==> config.mk <==
export PLATFORM = ihp-sg13g2
export DESIGN_NAME = vga_timing_flat
export DESIGN_NICKNAME = d
export VERILOG_FILES = /design/src/rtl/vga_timing_if.sv /design/src/rtl/vga_timing.sv /design/src/flat_wrapper.sv
export SDC_FILE = /design/constraint.sdc
export NUM_CORES = 1
export LEC_CHECK = 0
export BUFFER_PORTS_ARGS = -buffer_cell sg13g2_buf_1
export CORE_AREA = 20 20 85 88
export DETAILED_ROUTE_END_ITERATION = 10
export DIE_AREA = 0 0 105 108
export PLACE_DENSITY_LB_ADDON = 0.12
export SYNTH_ARGS = -nofsm -noshare
export SYNTH_HDL_FRONTEND = slang
export SYNTH_SLANG_ARGS = --single-unit
==> constraint.sdc <==
create_clock -name CLK -period 2.81 [get_ports CLK]
set_clock_uncertainty 0.15 [all_clocks]
set_input_delay 0.562 -clock CLK [delete_from_list [all_inputs] [get_ports CLK]]
set_output_delay 0.562 -clock CLK [all_outputs]
set_load 0.02 [all_outputs]
==> src/rtl/vga_timing_if.sv <==
// vga_timing_if: raster timing bundle driven by vga_timing.
// Fetch lookahead signals exist only when VGA_TIMING_FETCH_EN is defined.
//
// Strobe semantics: there is no backpressure. pix_ce is a one-CLK qualifier
// marking the last CLK of each pixel period. x/y/blank/HS/VS are stable for
// the whole pixel period and change on the CLK edge that ends a pix_ce CLK.
// line_start/frame_start are high for the first CLK of a line/frame only.
// x/y are raw counters and must be qualified with blank by the consumer.
interface vga_timing_if #(
  parameter int CW = 10
);
  logic          pix_ce;
  logic [CW-1:0] x;
  logic [CW-1:0] y;
  logic          blank;
  logic          HS;
  logic          VS;
  logic          line_start;
  logic          frame_start;
`ifdef VGA_TIMING_FETCH_EN
  logic [CW-1:0] fetch_x;
  logic [CW-1:0] fetch_y;
  logic          fetch_active;
`endif

`ifdef VGA_TIMING_FETCH_EN
  modport master (
    output pix_ce, x, y, blank, HS, VS, line_start, frame_start,
    output fetch_x, fetch_y, fetch_active
  );
  modport slave (
    input pix_ce, x, y, blank, HS, VS, line_start, frame_start,
    input fetch_x, fetch_y, fetch_active
  );
`else
  modport master (
    output pix_ce, x, y, blank, HS, VS, line_start, frame_start
  );
  modport slave (
    input pix_ce, x, y, blank, HS, VS, line_start, frame_start
  );
`endif
endinterface

==> src/rtl/vga_timing.sv <==
// vga_timing: parametrised VGA raster timing generator.
// A CLK divider produces the pixel strobe; horizontal/vertical counters walk
// active, front porch, sync and back porch intervals. Sync/blank outputs are
// registered from the counters' next-state values so they always match the
// current (hc, vc) exactly.
// Optional feature macro: VGA_TIMING_FETCH_EN adds a lookahead position
// counter running FETCH_LEAD pixels ahead of (hc, vc).
module vga_timing #(
  parameter int H_ACTIVE   = 640,
  parameter int H_FP       = 16,
  parameter int H_SYNC     = 96,
  parameter int H_BP       = 48,
  parameter int V_ACTIVE   = 480,
  parameter int V_FP       = 10,
  parameter int V_SYNC     = 2,
  parameter int V_BP       = 33,
  parameter bit H_POL      = 1'b0,
  parameter bit V_POL      = 1'b0,
  parameter int PIX_DIV    = 2,
  parameter int CW         = 10,
  parameter int FETCH_LEAD = 2
) (
  input  logic        CLK,
  input  logic        RST_N,
  vga_timing_if.master o_vga
);

  localparam int H_TOTAL  = H_ACTIVE + H_FP + H_SYNC + H_BP;
  localparam int V_TOTAL  = V_ACTIVE + V_FP + V_SYNC + V_BP;
  localparam int HS_START = H_ACTIVE + H_FP;
  localparam int HS_END   = HS_START + H_SYNC;
  localparam int VS_START = V_ACTIVE + V_FP;
  localparam int VS_END   = VS_START + V_SYNC;
  localparam int DW       = (PIX_DIV > 1) ? $clog2(PIX_DIV) : 1;

  localparam logic [DW-1:0] DC_LAST = DW'(PIX_DIV - 1);
  localparam logic [CW-1:0] HC_LAST = CW'(H_TOTAL - 1);
  localparam logic [CW-1:0] VC_LAST = CW'(V_TOTAL - 1);

  // True when v lies in the half-open interval [lo, hi).
  function automatic logic f_in_range(input logic [CW-1:0] v,
                                      input int lo, input int hi);
    return (int'(v) >= lo) && (int'(v) < hi);
  endfunction

  // Advance a (col, row) raster position by one pixel with line/frame wrap.
  function automatic logic [2*CW-1:0] f_step(input logic [CW-1:0] col,
                                             input logic [CW-1:0] row);
    logic [CW-1:0] n_col;
    logic [CW-1:0] n_row;
    n_col = col + 1'b1;
    n_row = row;
    if (col == HC_LAST) begin
      n_col = '0;
      n_row = (row == VC_LAST) ? '0 : row + 1'b1;
    end
    return {n_row, n_col};
  endfunction

  // Divider and raster counters
  logic [DW-1:0] r_dc;
  logic [CW-1:0] r_hc;
  logic [CW-1:0] r_vc;

  // Registered decodes
  logic          r_pix_ce;
  logic          r_blank;
  logic          r_hs;
  logic          r_vs;

  // Next-state values
  logic          w_dc_last;
  logic [DW-1:0] w_dc_nxt;
  logic [CW-1:0] w_hc_nxt;
  logic [CW-1:0] w_vc_nxt;
  logic          w_line_start;
  logic          w_frame_start;

  assign w_dc_last = (r_dc == DC_LAST);

  // Next-state of divider and raster counters; counters only move on the
  // last CLK of a pixel period.
  always_comb begin
    w_dc_nxt = w_dc_last ? '0 : r_dc + 1'b1;
    w_hc_nxt = r_hc;
    w_vc_nxt = r_vc;
    if (w_dc_last) begin
      {w_vc_nxt, w_hc_nxt} = f_step(r_hc, r_vc);
    end
  end

  // Counter state register.
  always_ff @(posedge CLK or negedge RST_N) begin
    if (!RST_N) begin
      r_dc <= '0;
      r_hc <= '0;
      r_vc <= '0;
    end else begin
      r_dc <= w_dc_nxt;
      r_hc <= w_hc_nxt;
      r_vc <= w_vc_nxt;
    end
  end

  // Sync/blank/strobe registers decoded from next-state counters so they line
  // up with the counters on the same edge.
  always_ff @(posedge CLK or negedge RST_N) begin
    if (!RST_N) begin
      r_pix_ce <= (PIX_DIV == 1);
      r_blank  <= 1'b0;
      r_hs     <= ~H_POL;
      r_vs     <= ~V_POL;
    end else begin
      r_pix_ce <= (w_dc_nxt == DC_LAST);
      r_blank  <= !f_in_range(w_hc_nxt, 0, H_ACTIVE) ||
                  !f_in_range(w_vc_nxt, 0, V_ACTIVE);
      r_hs     <= f_in_range(w_hc_nxt, HS_START, HS_END) ? H_POL : ~H_POL;
      r_vs     <= f_in_range(w_vc_nxt, VS_START, VS_END) ? V_POL : ~V_POL;
    end
  end

  // Line/frame markers flag the first CLK of (hc == 0). They are gated by
  // RST_N so they read 0 throughout reset yet fire on the very first CLK
  // after release, when the counters already sit at (0, 0).
  assign w_line_start  = RST_N && (r_dc == '0) && (r_hc == '0);
  assign w_frame_start = w_line_start && (r_vc == '0);

  assign o_vga.pix_ce      = r_pix_ce;
  assign o_vga.x           = r_hc;
  assign o_vga.y           = r_vc;
  assign o_vga.blank       = r_blank;
  assign o_vga.HS          = r_hs;
  assign o_vga.VS          = r_vs;
  assign o_vga.line_start  = w_line_start;
  assign o_vga.frame_start = w_frame_start;

`ifdef VGA_TIMING_FETCH_EN
  // Lookahead starts FETCH_LEAD pixels into the first line and then moves in
  // lockstep with (hc, vc), so the offset holds across line and frame wraps.
  localparam logic [CW-1:0] FX_RST = CW'(FETCH_LEAD);
  localparam logic          FA_RST = (FETCH_LEAD < H_ACTIVE) && (V_ACTIVE > 0);

  logic [CW-1:0] r_fx;
  logic [CW-1:0] r_fy;
  logic          r_fa;
  logic [CW-1:0] w_fx_nxt;
  logic [CW-1:0] w_fy_nxt;

  // Next-state of the lookahead position.
  always_comb begin
    w_fx_nxt = r_fx;
    w_fy_nxt = r_fy;
    if (w_dc_last) begin
      {w_fy_nxt, w_fx_nxt} = f_step(r_fx, r_fy);
    end
  end

  // Lookahead position and its active-area flag.
  always_ff @(posedge CLK or negedge RST_N) begin
    if (!RST_N) begin
      r_fx <= FX_RST;
      r_fy <= '0;
      r_fa <= FA_RST;
    end else begin
      r_fx <= w_fx_nxt;
      r_fy <= w_fy_nxt;
      r_fa <= f_in_range(w_fx_nxt, 0, H_ACTIVE) &&
              f_in_range(w_fy_nxt, 0, V_ACTIVE);
    end
  end

  assign o_vga.fetch_x      = r_fx;
  assign o_vga.fetch_y      = r_fy;
  assign o_vga.fetch_active = r_fa;
`endif

endmodule

==> src/flat_wrapper.sv <==
// flat-port wrapper written by rule: the top's interface ports become plain ports
module vga_timing_flat 
#(
  parameter int H_ACTIVE   = 640,
  parameter int H_FP       = 16,
  parameter int H_SYNC     = 96,
  parameter int H_BP       = 48,
  parameter int V_ACTIVE   = 480,
  parameter int V_FP       = 10,
  parameter int V_SYNC     = 2,
  parameter int V_BP       = 33,
  parameter bit H_POL      = 1'b0,
  parameter bit V_POL      = 1'b0,
  parameter int PIX_DIV    = 2,
  parameter int CW         = 10,
  parameter int FETCH_LEAD = 2
)
  (CLK, RST_N, o_vga_pix_ce, o_vga_x, o_vga_y, o_vga_blank, o_vga_HS, o_vga_VS, o_vga_line_start, o_vga_frame_start);
  vga_timing_if #(.CW(CW)) o_vga_i ();
  input  logic CLK;
  input  logic RST_N;
  output wire logic [$bits(o_vga_i.pix_ce)-1:0] o_vga_pix_ce;
  output wire logic [$bits(o_vga_i.x)-1:0] o_vga_x;
  output wire logic [$bits(o_vga_i.y)-1:0] o_vga_y;
  output wire logic [$bits(o_vga_i.blank)-1:0] o_vga_blank;
  output wire logic [$bits(o_vga_i.HS)-1:0] o_vga_HS;
  output wire logic [$bits(o_vga_i.VS)-1:0] o_vga_VS;
  output wire logic [$bits(o_vga_i.line_start)-1:0] o_vga_line_start;
  output wire logic [$bits(o_vga_i.frame_start)-1:0] o_vga_frame_start;
  assign o_vga_pix_ce = o_vga_i.pix_ce;
  assign o_vga_x = o_vga_i.x;
  assign o_vga_y = o_vga_i.y;
  assign o_vga_blank = o_vga_i.blank;
  assign o_vga_HS = o_vga_i.HS;
  assign o_vga_VS = o_vga_i.VS;
  assign o_vga_line_start = o_vga_i.line_start;
  assign o_vga_frame_start = o_vga_i.frame_start;
  vga_timing #(.H_ACTIVE(H_ACTIVE), .H_FP(H_FP), .H_SYNC(H_SYNC), .H_BP(H_BP), .V_ACTIVE(V_ACTIVE), .V_FP(V_FP), .V_SYNC(V_SYNC), .V_BP(V_BP), .H_POL(H_POL), .V_POL(V_POL), .PIX_DIV(PIX_DIV), .CW(CW), .FETCH_LEAD(FETCH_LEAD)) u_core (.CLK(CLK), .RST_N(RST_N), .o_vga(o_vga_i));
endmodule
==> impl_metrics.json, run 1 <==
{
  "status": "finished, final reports clean",
  "antenna_found_initial": 0,
  "nFillCells": 244,
  "cts-root-buf": "buf_2",
  "powerDensity_mw_per_mm2": 220,
  "hold_buffers": 0,
  "wl_metal2_um": 2140,
  "ys.flop_type": "dfrbpq_1",
  "cts_buffers": 5,
  "clk_pin_slew_ns": 0.07,
  "layout_common_cells": "buf_1 (33), dfrbpq_1 (24), xnor2_1 (10)",
  "rsz0062_at_grt": "no",
  "gp_congestion": 0.495,
  "dp_hpwl_um": 3150,
  "critPathMaxFanout": 5,
  "tap_cells": 0,
  "die-area_mm2": 0.0113,
  "end_kind": "primary output",
  "syn_nets": 134,
  "synth.distinct_cells": 29,
  "drt_pass1_iterations": 4,
  "drt-total-wl_um": 3970,
  "antenna_cells": 0,
  "swShare": 0.126,
  "port_buffers": 27,
  "grt_overflow_total": 0,
  "die_w_um": 105,
  "worstPathRequired_ns": 2.10,
  "cts-htree-levels": 2,
  "peakVddDrop_mv": 1.39,
  "pre_cts_ws_ns": 0.915,
  "drc_errors": 0,
  "power_leakage_nw": 106,
  "area_growth_pct": 8.08,
  "pwr-share-clk": 0.181,
  "grt_pass1_wl_um": 6560,
  "slew_viol_final": 0,
  "fin_ws_ns": 0.923,
  "yosys_warnings": 1,
  "finalSetupTns_ns": 0,
  "drive_gt1_frac": 0.0667,
  "grt_use_total": 0.0524,
  "cts.sinks": 24,
  "combPwrFrac": 0.010,
  "hp-class": "register to register",
  "clk_latency_ns": 0.20,
  "vias_per_cell": 6.18,
  "vias": 1019,
  "ys_seq_area_frac": 0.499,
  "setup_viol": 0,
  "initial_core_util": 0.566,
  "synth_seq_cells": 24,
  "wl_per_cell_um": 24.1,
  "syn_inst": 132,
  "cp_data_arrival_time_ns": 1.18,
  "seq_power_share": 0.809,
  "critPathKind": "input pin to primary output",
  "wl_metal3_um": 1780,
  "drv_fanout": 0,
  "hold_ws_ns": 0.173,
  "core_area_mm2": 0.00416,
  "period_needed_ns": 1.89,
  "mostFrequentLayoutCell": "buf_1",
  "synth_area_per_cell_um2": 17.9,
  "fin_nets": 169,
  "routed-wl-metal4_um": 49,
  "die_h_um": 108,
  "internal_power_mw": 0.489,
  "postCtsResizedCells": 0,
  "drt-initial-drc-count": 51,
  "grt_max_degree": 9,
  "hold_violations": 0,
  "netlist_area_mm2": 0.00236,
  "core.rowCount": 17,
  "critical_path.startpoint_type": "input pin",
  "drv_cap": 0,
  "cts_buffer_depth": 2,
  "worst_pin_slew_ns": 0.231,
  "layout_worst_path_cycle_share": 0.672,
  "grt_pass1_vias": 1052,
  "max_freq_ghz": 0.530,
  "slew_headroom": 0.908,
  "io_pins": 28,
  "postCtsSetupRepairBufs": 0,
  "ant_nets": 0,
  "switchingPower_mw": 0.0703,
  "cts_tree": "done"
}
[sequential cells by signal (all words and copies together) (netlist names)]
register,count
u_core.o_vga.blank,1
u_core.o_vga.y,10
u_core.r_dc,1
u_core.o_vga.HS,1
u_core.o_vga.VS,1
u_core.o_vga.x,10
[critical path: stages]
cell and delay, ns:
buf_1 0.11, nor2b_1 0.12, and4_1 0.17, and2_1 0.09
buf_1 0.12
[worst paths after layout]
path                              startpoint  cells past startpoint                end  slack [ns]
setup / recovery                       RST_N                      5  o_vga_frame_start        0.92
hold / removal             u_core.o_vga.x[2]                      1  u_core.o_vga.x[2]        0.17
setup reg to reg                 u_core.r_dc                      6    u_core.o_vga.VS        1.25
hold reg to reg            u_core.o_vga.x[2]                      1  u_core.o_vga.x[2]        0.17
max in group asynchronous              RST_N                      3  u_core.o_vga.x[1]        1.54
min in group asynchronous              RST_N                      1  u_core.o_vga.y[6]        0.44
[synthesized netlist by cell type (4+ instances only)]
master / instances / area (um2)
and2_1: 7 / 63.5
inv_1: 9 / 49.0
dfrbpq_1: 24 / 1180
nor4_1: 4 / 43.5
xor2_1: 4 / 58.1
nand3_1: 9 / 81.6
xnor2_1: 10 / 145
nand2_1: 9 / 65.3
nand4_1: 4 / 43.5
a21oi_1: 8 / 72.6
and3_1: 5 / 63.5
o21ai_1: 6 / 54.4
nor2b_1: 5 / 45.4
[power groups by stage]
stage,logic (mW),registers (mW),clock network [mW]
6_report,0.00568,0.452,0.101
3_5_place_dp,0.00592,0.461,0
4_1_cts,0.00592,0.452,0.105
3_3_place_gp,0.00571,0.461,0
5_1_grt,0.00654,0.451,0.115
2_1_floorplan,0.000342,0.461,0
[layout make-up]
| type | instances | area [um2] | share of cell area |
|---|---|---|---|
| timing repair buffer | 33 | 240 | 0.0940 |
| clock buffer | 5 | 45.4 | 0.0178 |
| inverter | 9 | 49.0 | 0.0192 |
| multi-input combinational | 94 | 1040 | 0.407 |
| sequential | 24 | 1180 | 0.462 |
[cells by family (layout without fill, tap and decap cells)]
group,after synthesis,after routing,synth area share
XOR/XNOR,14,14,0.0862
AO/OA/AOI/OAI,17,17,0.0708
buffers and inverters,14,47,0.0608
flip-flops,24,24,0.499
AND/OR/NAND/NOR,61,61,0.268
multiplexers,2,2,0.0154
[routing by layer]
metal,vias up,part of all wire,track usage
Metal2,463,0.54,0.132
Metal4,0,0.012,0
Metal3,12,0.45,0.0832
Metal5,-,0,0
Metal1,544,-,-
[metrics by stage]
stage / power (mW) / area, um2 / util / instances
final: 0.559 / 2550 / 0.612 / 165
after global routing: 0.572 / 2550 / 0.612 / 165
after CTS: 0.563 / 2550 / 0.612 / 165
after detailed placement: 0.467 / 2500 / 0.601 / 160
after global placement: 0.466 / 2500 / 0.601 / 160
after floorplan: 0.461 / 2360 / - / 132
Note: power is estimated with default switching activity, not from simulation.
==> run 2: changes to the inputs <==
Settings changed: CORE_AREA 20 20 85 88 to 20 20 91 94, DIE_AREA 0 0 105 108 to 0 0 111 114.
Clock period 2.81 ns to 1.6 ns, I/O delays scaled along.
==> run 2 against run 1 <==
  * Die area increased by 12%
  * Final cell count is 2.4% higher
  * Sequential share of layout area shrank 1.5 points
  * Critical path type is now register to primary output
  * Critical endpoint unchanged
  * Largest power group unchanged
==> impl_metrics.json, run 2 (synthesis gave the netlist of run 1 again) <==
{
  "grt_use_total": 0.0513,
  "core_area_mm2": 0.00480,
  "setup_viol": 0,
  "die_h_um": 114,
  "end_kind": "primary output",
  "drv_fanout": 0,
  "power_leakage_nw": 144,
  "powerDensity_mw_per_mm2": 398,
  "hp-start": "u_core.o_vga.y[6]",
  "grt_pass1_wl_um": 7150,
  "initial_core_util": 0.491,
  "drt_pass1_iterations": 4,
  "mostFrequentLayoutCell": "buf_1",
  "cts-htree-levels": 2,
  "layout_common_cells": "buf_1 (36), dfrbpq_1 (22), xnor2_1 (10)",
  "timing.rr.start": "u_core.o_vga.x[1]",
  "r2r_cells": 6,
  "vias": 1072,
  "period_needed_ns": 1.51,
  "min_to": "u_core.o_vga.y[6]",
  "nFillCells": 276,
  "core.rowCount": 18,
  "slowest_stage": "dfrbpq_1",
  "antenna_cells": 0,
  "hold_depth": 1,
  "tap_cells": 0,
  "worst_pin_slew_ns": 0.239,
  "antenna_found_initial": 0,
  "cp_data_arrival_time_ns": 1.04,
  "critPathMaxFanout": 6,
  "die_w_um": 111,
  "drc_errors": 0,
  "slew_headroom": 0.905,
  "pre_cts_ws_ns": 0.100,
  "ant_nets": 0,
  "gp_congestion": 0.493,
  "postCtsResizedCells": 0,
  "rsz0062_at_grt": "no",
  "critPathKind": "register to primary output",
  "die-area_mm2": 0.0127,
  "hp-class": "register to register",
  "worstPathRequired_ns": 1.13,
  "dp_hpwl_um": 3430,
  "layout_worst_path_cycle_share": 0.945,
  "slew_viol_final": 0,
  "grt_max_degree": 9,
  "max_freq_ghz": 0.661,
  "hold_violations": 0,
  "cts_buffer_depth": 2,
  "clk_latency_ns": 0.19,
  "finalSetupTns_ns": 0,
  "grt_pass1_vias": 1115,
  "fin_ws_ns": 0.0873,
  "rrSetupSlack_ns": 0.13,
  "peakVddDrop_mv": 4.53,
  "port_buffers": 27,
  "cts_buffers": 5,
  "fin_nets": 173,
  "rr_endpoint": "u_core.o_vga.VS",
  "critical_path.startpoint_type": "register",
  "grt_overflow_total": 0,
  "cts_tree": "done",
  "crit_chain": "buf_1 -> nor4_2 -> and4_1 -> and2_1 -> buf_2",
  "hold_buffers": 0,
  "wl_per_cell_um": 25.3,
  "io_pins": 28,
  "vias_per_cell": 6.34,
  "drt-initial-drc-count": 45,
  "drv_cap": 0,
  "postCtsSetupRepairBufs": 0,
  "power.total_mw": 1.05,
  "clk_pin_slew_ns": 0.05,
  "cts-root-buf": "buf_4",
  "status": "finished, final reports clean",
  "drive_gt1_frac": 0.118,
  "drt-total-wl_um": 4270,
  "cts.sinks": 24,
  "max_stage_delay_ns": 0.19,
  "area_growth_pct": 12.0
}
-- run 2: cell count changes in the layout (fill, tap and decap cells not counted), sizes merged --
cell	before	now
buf	38	42
-- run 2: final cells by class --
| cell class | instances | area (um2) | area share |
|---|---|---|---|
| Inverter | 9 | 49.0 | 0.0186 |
| Sequential cell | 24 | 1180 | 0.447 |
| Multi-Input combinational cell | 94 | 1070 | 0.405 |
| Timing Repair Buffer | 37 | 270 | 0.102 |
| Clock buffer | 5 | 72.6 | 0.0275 |
-- run 2: where the power goes --
part	total [mW]	internal, mW	switching, mW
Clock	0.242	0.115	0.127
Sequential	0.799	0.799	0
Combinational	0.0104	0.00229	0.00813
-- run 2: layer usage --
layer / wire [um] / vias up / track usage
Metal5: 0 / - / 0
Metal4: 132 / 0 / 0
Metal3: 1990 / 39 / 0.0818
Metal2: 2150 / 480 / 0.131
Metal1: - / 553 / -
-- run 2: worst max path at each step --
stage,from,to,slack (ns),depth (start not counted)
finish,u_core.o_vga.x[9],o_vga_frame_start,0.09,5
global route,u_core.o_vga.x[9],o_vga_frame_start,0.007,5
CTS,u_core.o_vga.x[6],o_vga_frame_start,0.02,4
detailed placement,u_core.o_vga.x[0],u_core.o_vga.VS,0.10,6
global placement,u_core.o_vga.x[7],u_core.o_vga.y[8],0.16,6
floorplan,u_core.r_dc,u_core.o_vga.VS,0.13,8
-- run 2: per-stage QoR --
stage                     cells   util  area [um2]  hold slack, ns
final                       169  0.550        2640           0.151
after global routing        169  0.550        2640           0.168
after CTS                   169  0.542        2600           0.168
after detailed placement    164  0.527        2530           0.153
after global placement      164  0.527        2530           0.141
after floorplan             132      -        2360           0.186
-- run 2: worst max-delay path, delay by kind of cell (launching register included) --
| kind | cells | cell delay, ns |
|---|---|---|
| flops | 1 | 0.19 |
| simple gates | 3 | 0.43 |
| buf+inv | 2 | 0.23 |
==> run 3: changes to the inputs <==
Settings changed: PLACE_DENSITY set to 0.76, PLACE_DENSITY_LB_ADDON 0.12 to not set.
==> run 3 against run 2 <==
  * Global-route usage decreased by 0.13 points
  * Flip-flop and latch count unchanged
  * Worst hold slack improved by 0.0096 ns
  * Fmax decreased by 1.1%
  * Non-clock buffer count increased by 1
  * Setup slack got worse by 0.017 ns
  * Clock power decreased by 5%
  * Clock-buffer cell count unchanged
  * Core utilization increased by 0.15 points
  * Total power decreased by 0.97%
  * Final cell count increased by 0.59%
  * Largest cell class unchanged
  * Highest routed layer unchanged
==> impl_metrics.json, run 3 (synthesis gave the netlist of run 1 again) <==
{
  "critical_path.startpoint_type": "register",
  "area_growth_pct": 12.3,
  "grt_overflow_total": 0,
  "status": "finished, final reports clean",
  "cts_buffer_depth": 2,
  "rrSetupSlack_ns": 0.12,
  "die-area_mm2": 0.0127,
  "drt-initial-drc-count": 101,
  "hold_violations": 0,
  "power.total_mw": 1.04,
  "cts_buffers": 5,
  "startpoint": "u_core.o_vga.y[6]",
  "rr_endpoint": "u_core.o_vga.VS",
  "wl_per_cell_um": 25.0,
  "cts_tree": "done",
  "cts.sinks": 24,
  "fin_ws_ns": 0.0703,
  "die_w_um": 111,
  "slew_viol_final": 0,
  "antenna_found_initial": 0,
  "vias": 1066,
  "power_leakage_nw": 144,
  "multi_input_area_mm2": 0.00107,
  "peakVddDrop_mv": 2.41,
  "io_pins": 28,
  "grt_max_degree": 9,
  "antenna_cells": 0,
  "vias_per_cell": 6.27,
  "combPwrFrac": 0.010,
  "drive_gt1_frac": 0.124,
  "nFillCells": 276,
  "switchingPower_mw": 0.123,
  "seq_area_mm2": 0.00118,
  "critPathKind": "register to primary output",
  "layout_worst_path_cycle_share": 0.956,
  "worstPathRequired_ns": 1.13,
  "critPathMaxFanout": 6,
  "drv_cap": 0,
  "port_buffers": 27,
  "max_freq_ghz": 0.654,
  "swShare": 0.118,
  "cp_data_arrival_time_ns": 1.06,
  "pre_cts_ws_ns": 0.0968,
  "timing.rr.start": "u_core.o_vga.x[0]",
  "tap_cells": 0,
  "end_kind": "primary output",
  "clk_latency_ns": 0.19,
  "grt_use_total": 0.0500,
  "fin_nets": 174,
  "slew_headroom": 0.903,
  "setup_viol": 0,
  "core.rowCount": 18,
  "die_h_um": 114,
  "pwr-share-clk": 0.221,
  "dp_hpwl_um": 3340,
  "hp-class": "register to register",
  "drv_fanout": 0,
  "drt-total-wl_um": 4240,
  "worst_pin_slew_ns": 0.242,
  "seq_power_share": 0.769,
  "cts-htree-levels": 2,
  "initial_core_util": 0.491,
  "ant_nets": 0,
  "r2r_cells": 6,
  "layout_common_cells": "buf_1 (37), dfrbpq_1 (20), xnor2_1 (10)",
  "finalSetupTns_ns": 0,
  "critical_path.endpoint": "o_vga_frame_start",
  "core_area_mm2": 0.00480,
  "mostFrequentLayoutCell": "buf_1",
  "period_needed_ns": 1.53,
  "grt_pass1_wl_um": 6870,
  "drc_errors": 0,
  "powerDensity_mw_per_mm2": 394,
  "clk_pin_slew_ns": 0.04,
  "rsz0062_at_grt": "no",
  "drt_pass1_iterations": 4,
  "cts-root-buf": "buf_4",
  "hold_buffers": 0,
  "gp_congestion": 0.509,
  "grt_pass1_vias": 1079,
  "internal_power_mw": 0.918
}
==> run 3: layer usage <==
layer   GRT usage  wire length (um)  vias up
Metal4    0.00118               136        0
Metal1          -                 -      556
Metal5          0                 0        -
Metal2      0.133              2280      480
Metal3     0.0744              1820       30
==> run 3: layout make-up <==
cell class	instances	share of cell area
multi-input cells	94	0.402
flip-flops and latches	24	0.447
clock buffers	5	0.0274
inverters	9	0.0185
repair buffers	38	0.105
==> run 3: worst min path at each step <==
stage	start	to	slack (ns)	cells after the start
2_1_floorplan	u_core.o_vga.y[8]	u_core.o_vga.y[8]	0.19	1
3_3_place_gp	u_core.o_vga.y[8]	u_core.o_vga.y[8]	0.14	1
3_5_place_dp	u_core.o_vga.x[2]	u_core.o_vga.x[2]	0.15	1
4_1_cts	u_core.o_vga.x[2]	u_core.o_vga.x[2]	0.17	1
5_1_grt	u_core.r_dc	u_core.r_dc	0.18	1
6_report	u_core.o_vga.x[1]	u_core.o_vga.x[1]	0.16	1
==> run 3: worst max-delay path, cell delays in order (launching register included) <==
cell and delay [ns]:
dfrbpq_1 0.22, or4_1 0.25, nor4_2 0.16, and2_1 0.12, buf_1 0.12
==> run 3: power by group through the flow <==
stage,Sequential [mW],Combinational (mW),Clock [mW]
finish,0.801,0.0105,0.230
global route,0.799,0.0117,0.266
CTS,0.799,0.0107,0.239
detailed placement,0.809,0.0108,0
global placement,0.809,0.0102,0
floorplan,0.810,0.000589,0
==> run 3: per-stage QoR <==
| stage | cell area, um2 | hold slack [ns] | cells | utilization |
|---|---|---|---|---|
| after floorplan | 2360 | 0.186 | 132 | - |
| after global placement | 2520 | 0.140 | 162 | 0.524 |
| after detailed placement | 2520 | 0.152 | 162 | 0.524 |
| after CTS | 2600 | 0.168 | 167 | 0.542 |
| after global routing | 2650 | 0.176 | 170 | 0.551 |
| final | 2650 | 0.161 | 170 | 0.551 |
==> run 3: what timing repair did <==
item	CTS	global route
setup buffers	0	3
pin swaps	0	3
resized for setup	1	9
endpoints found under the setup margin	1	3
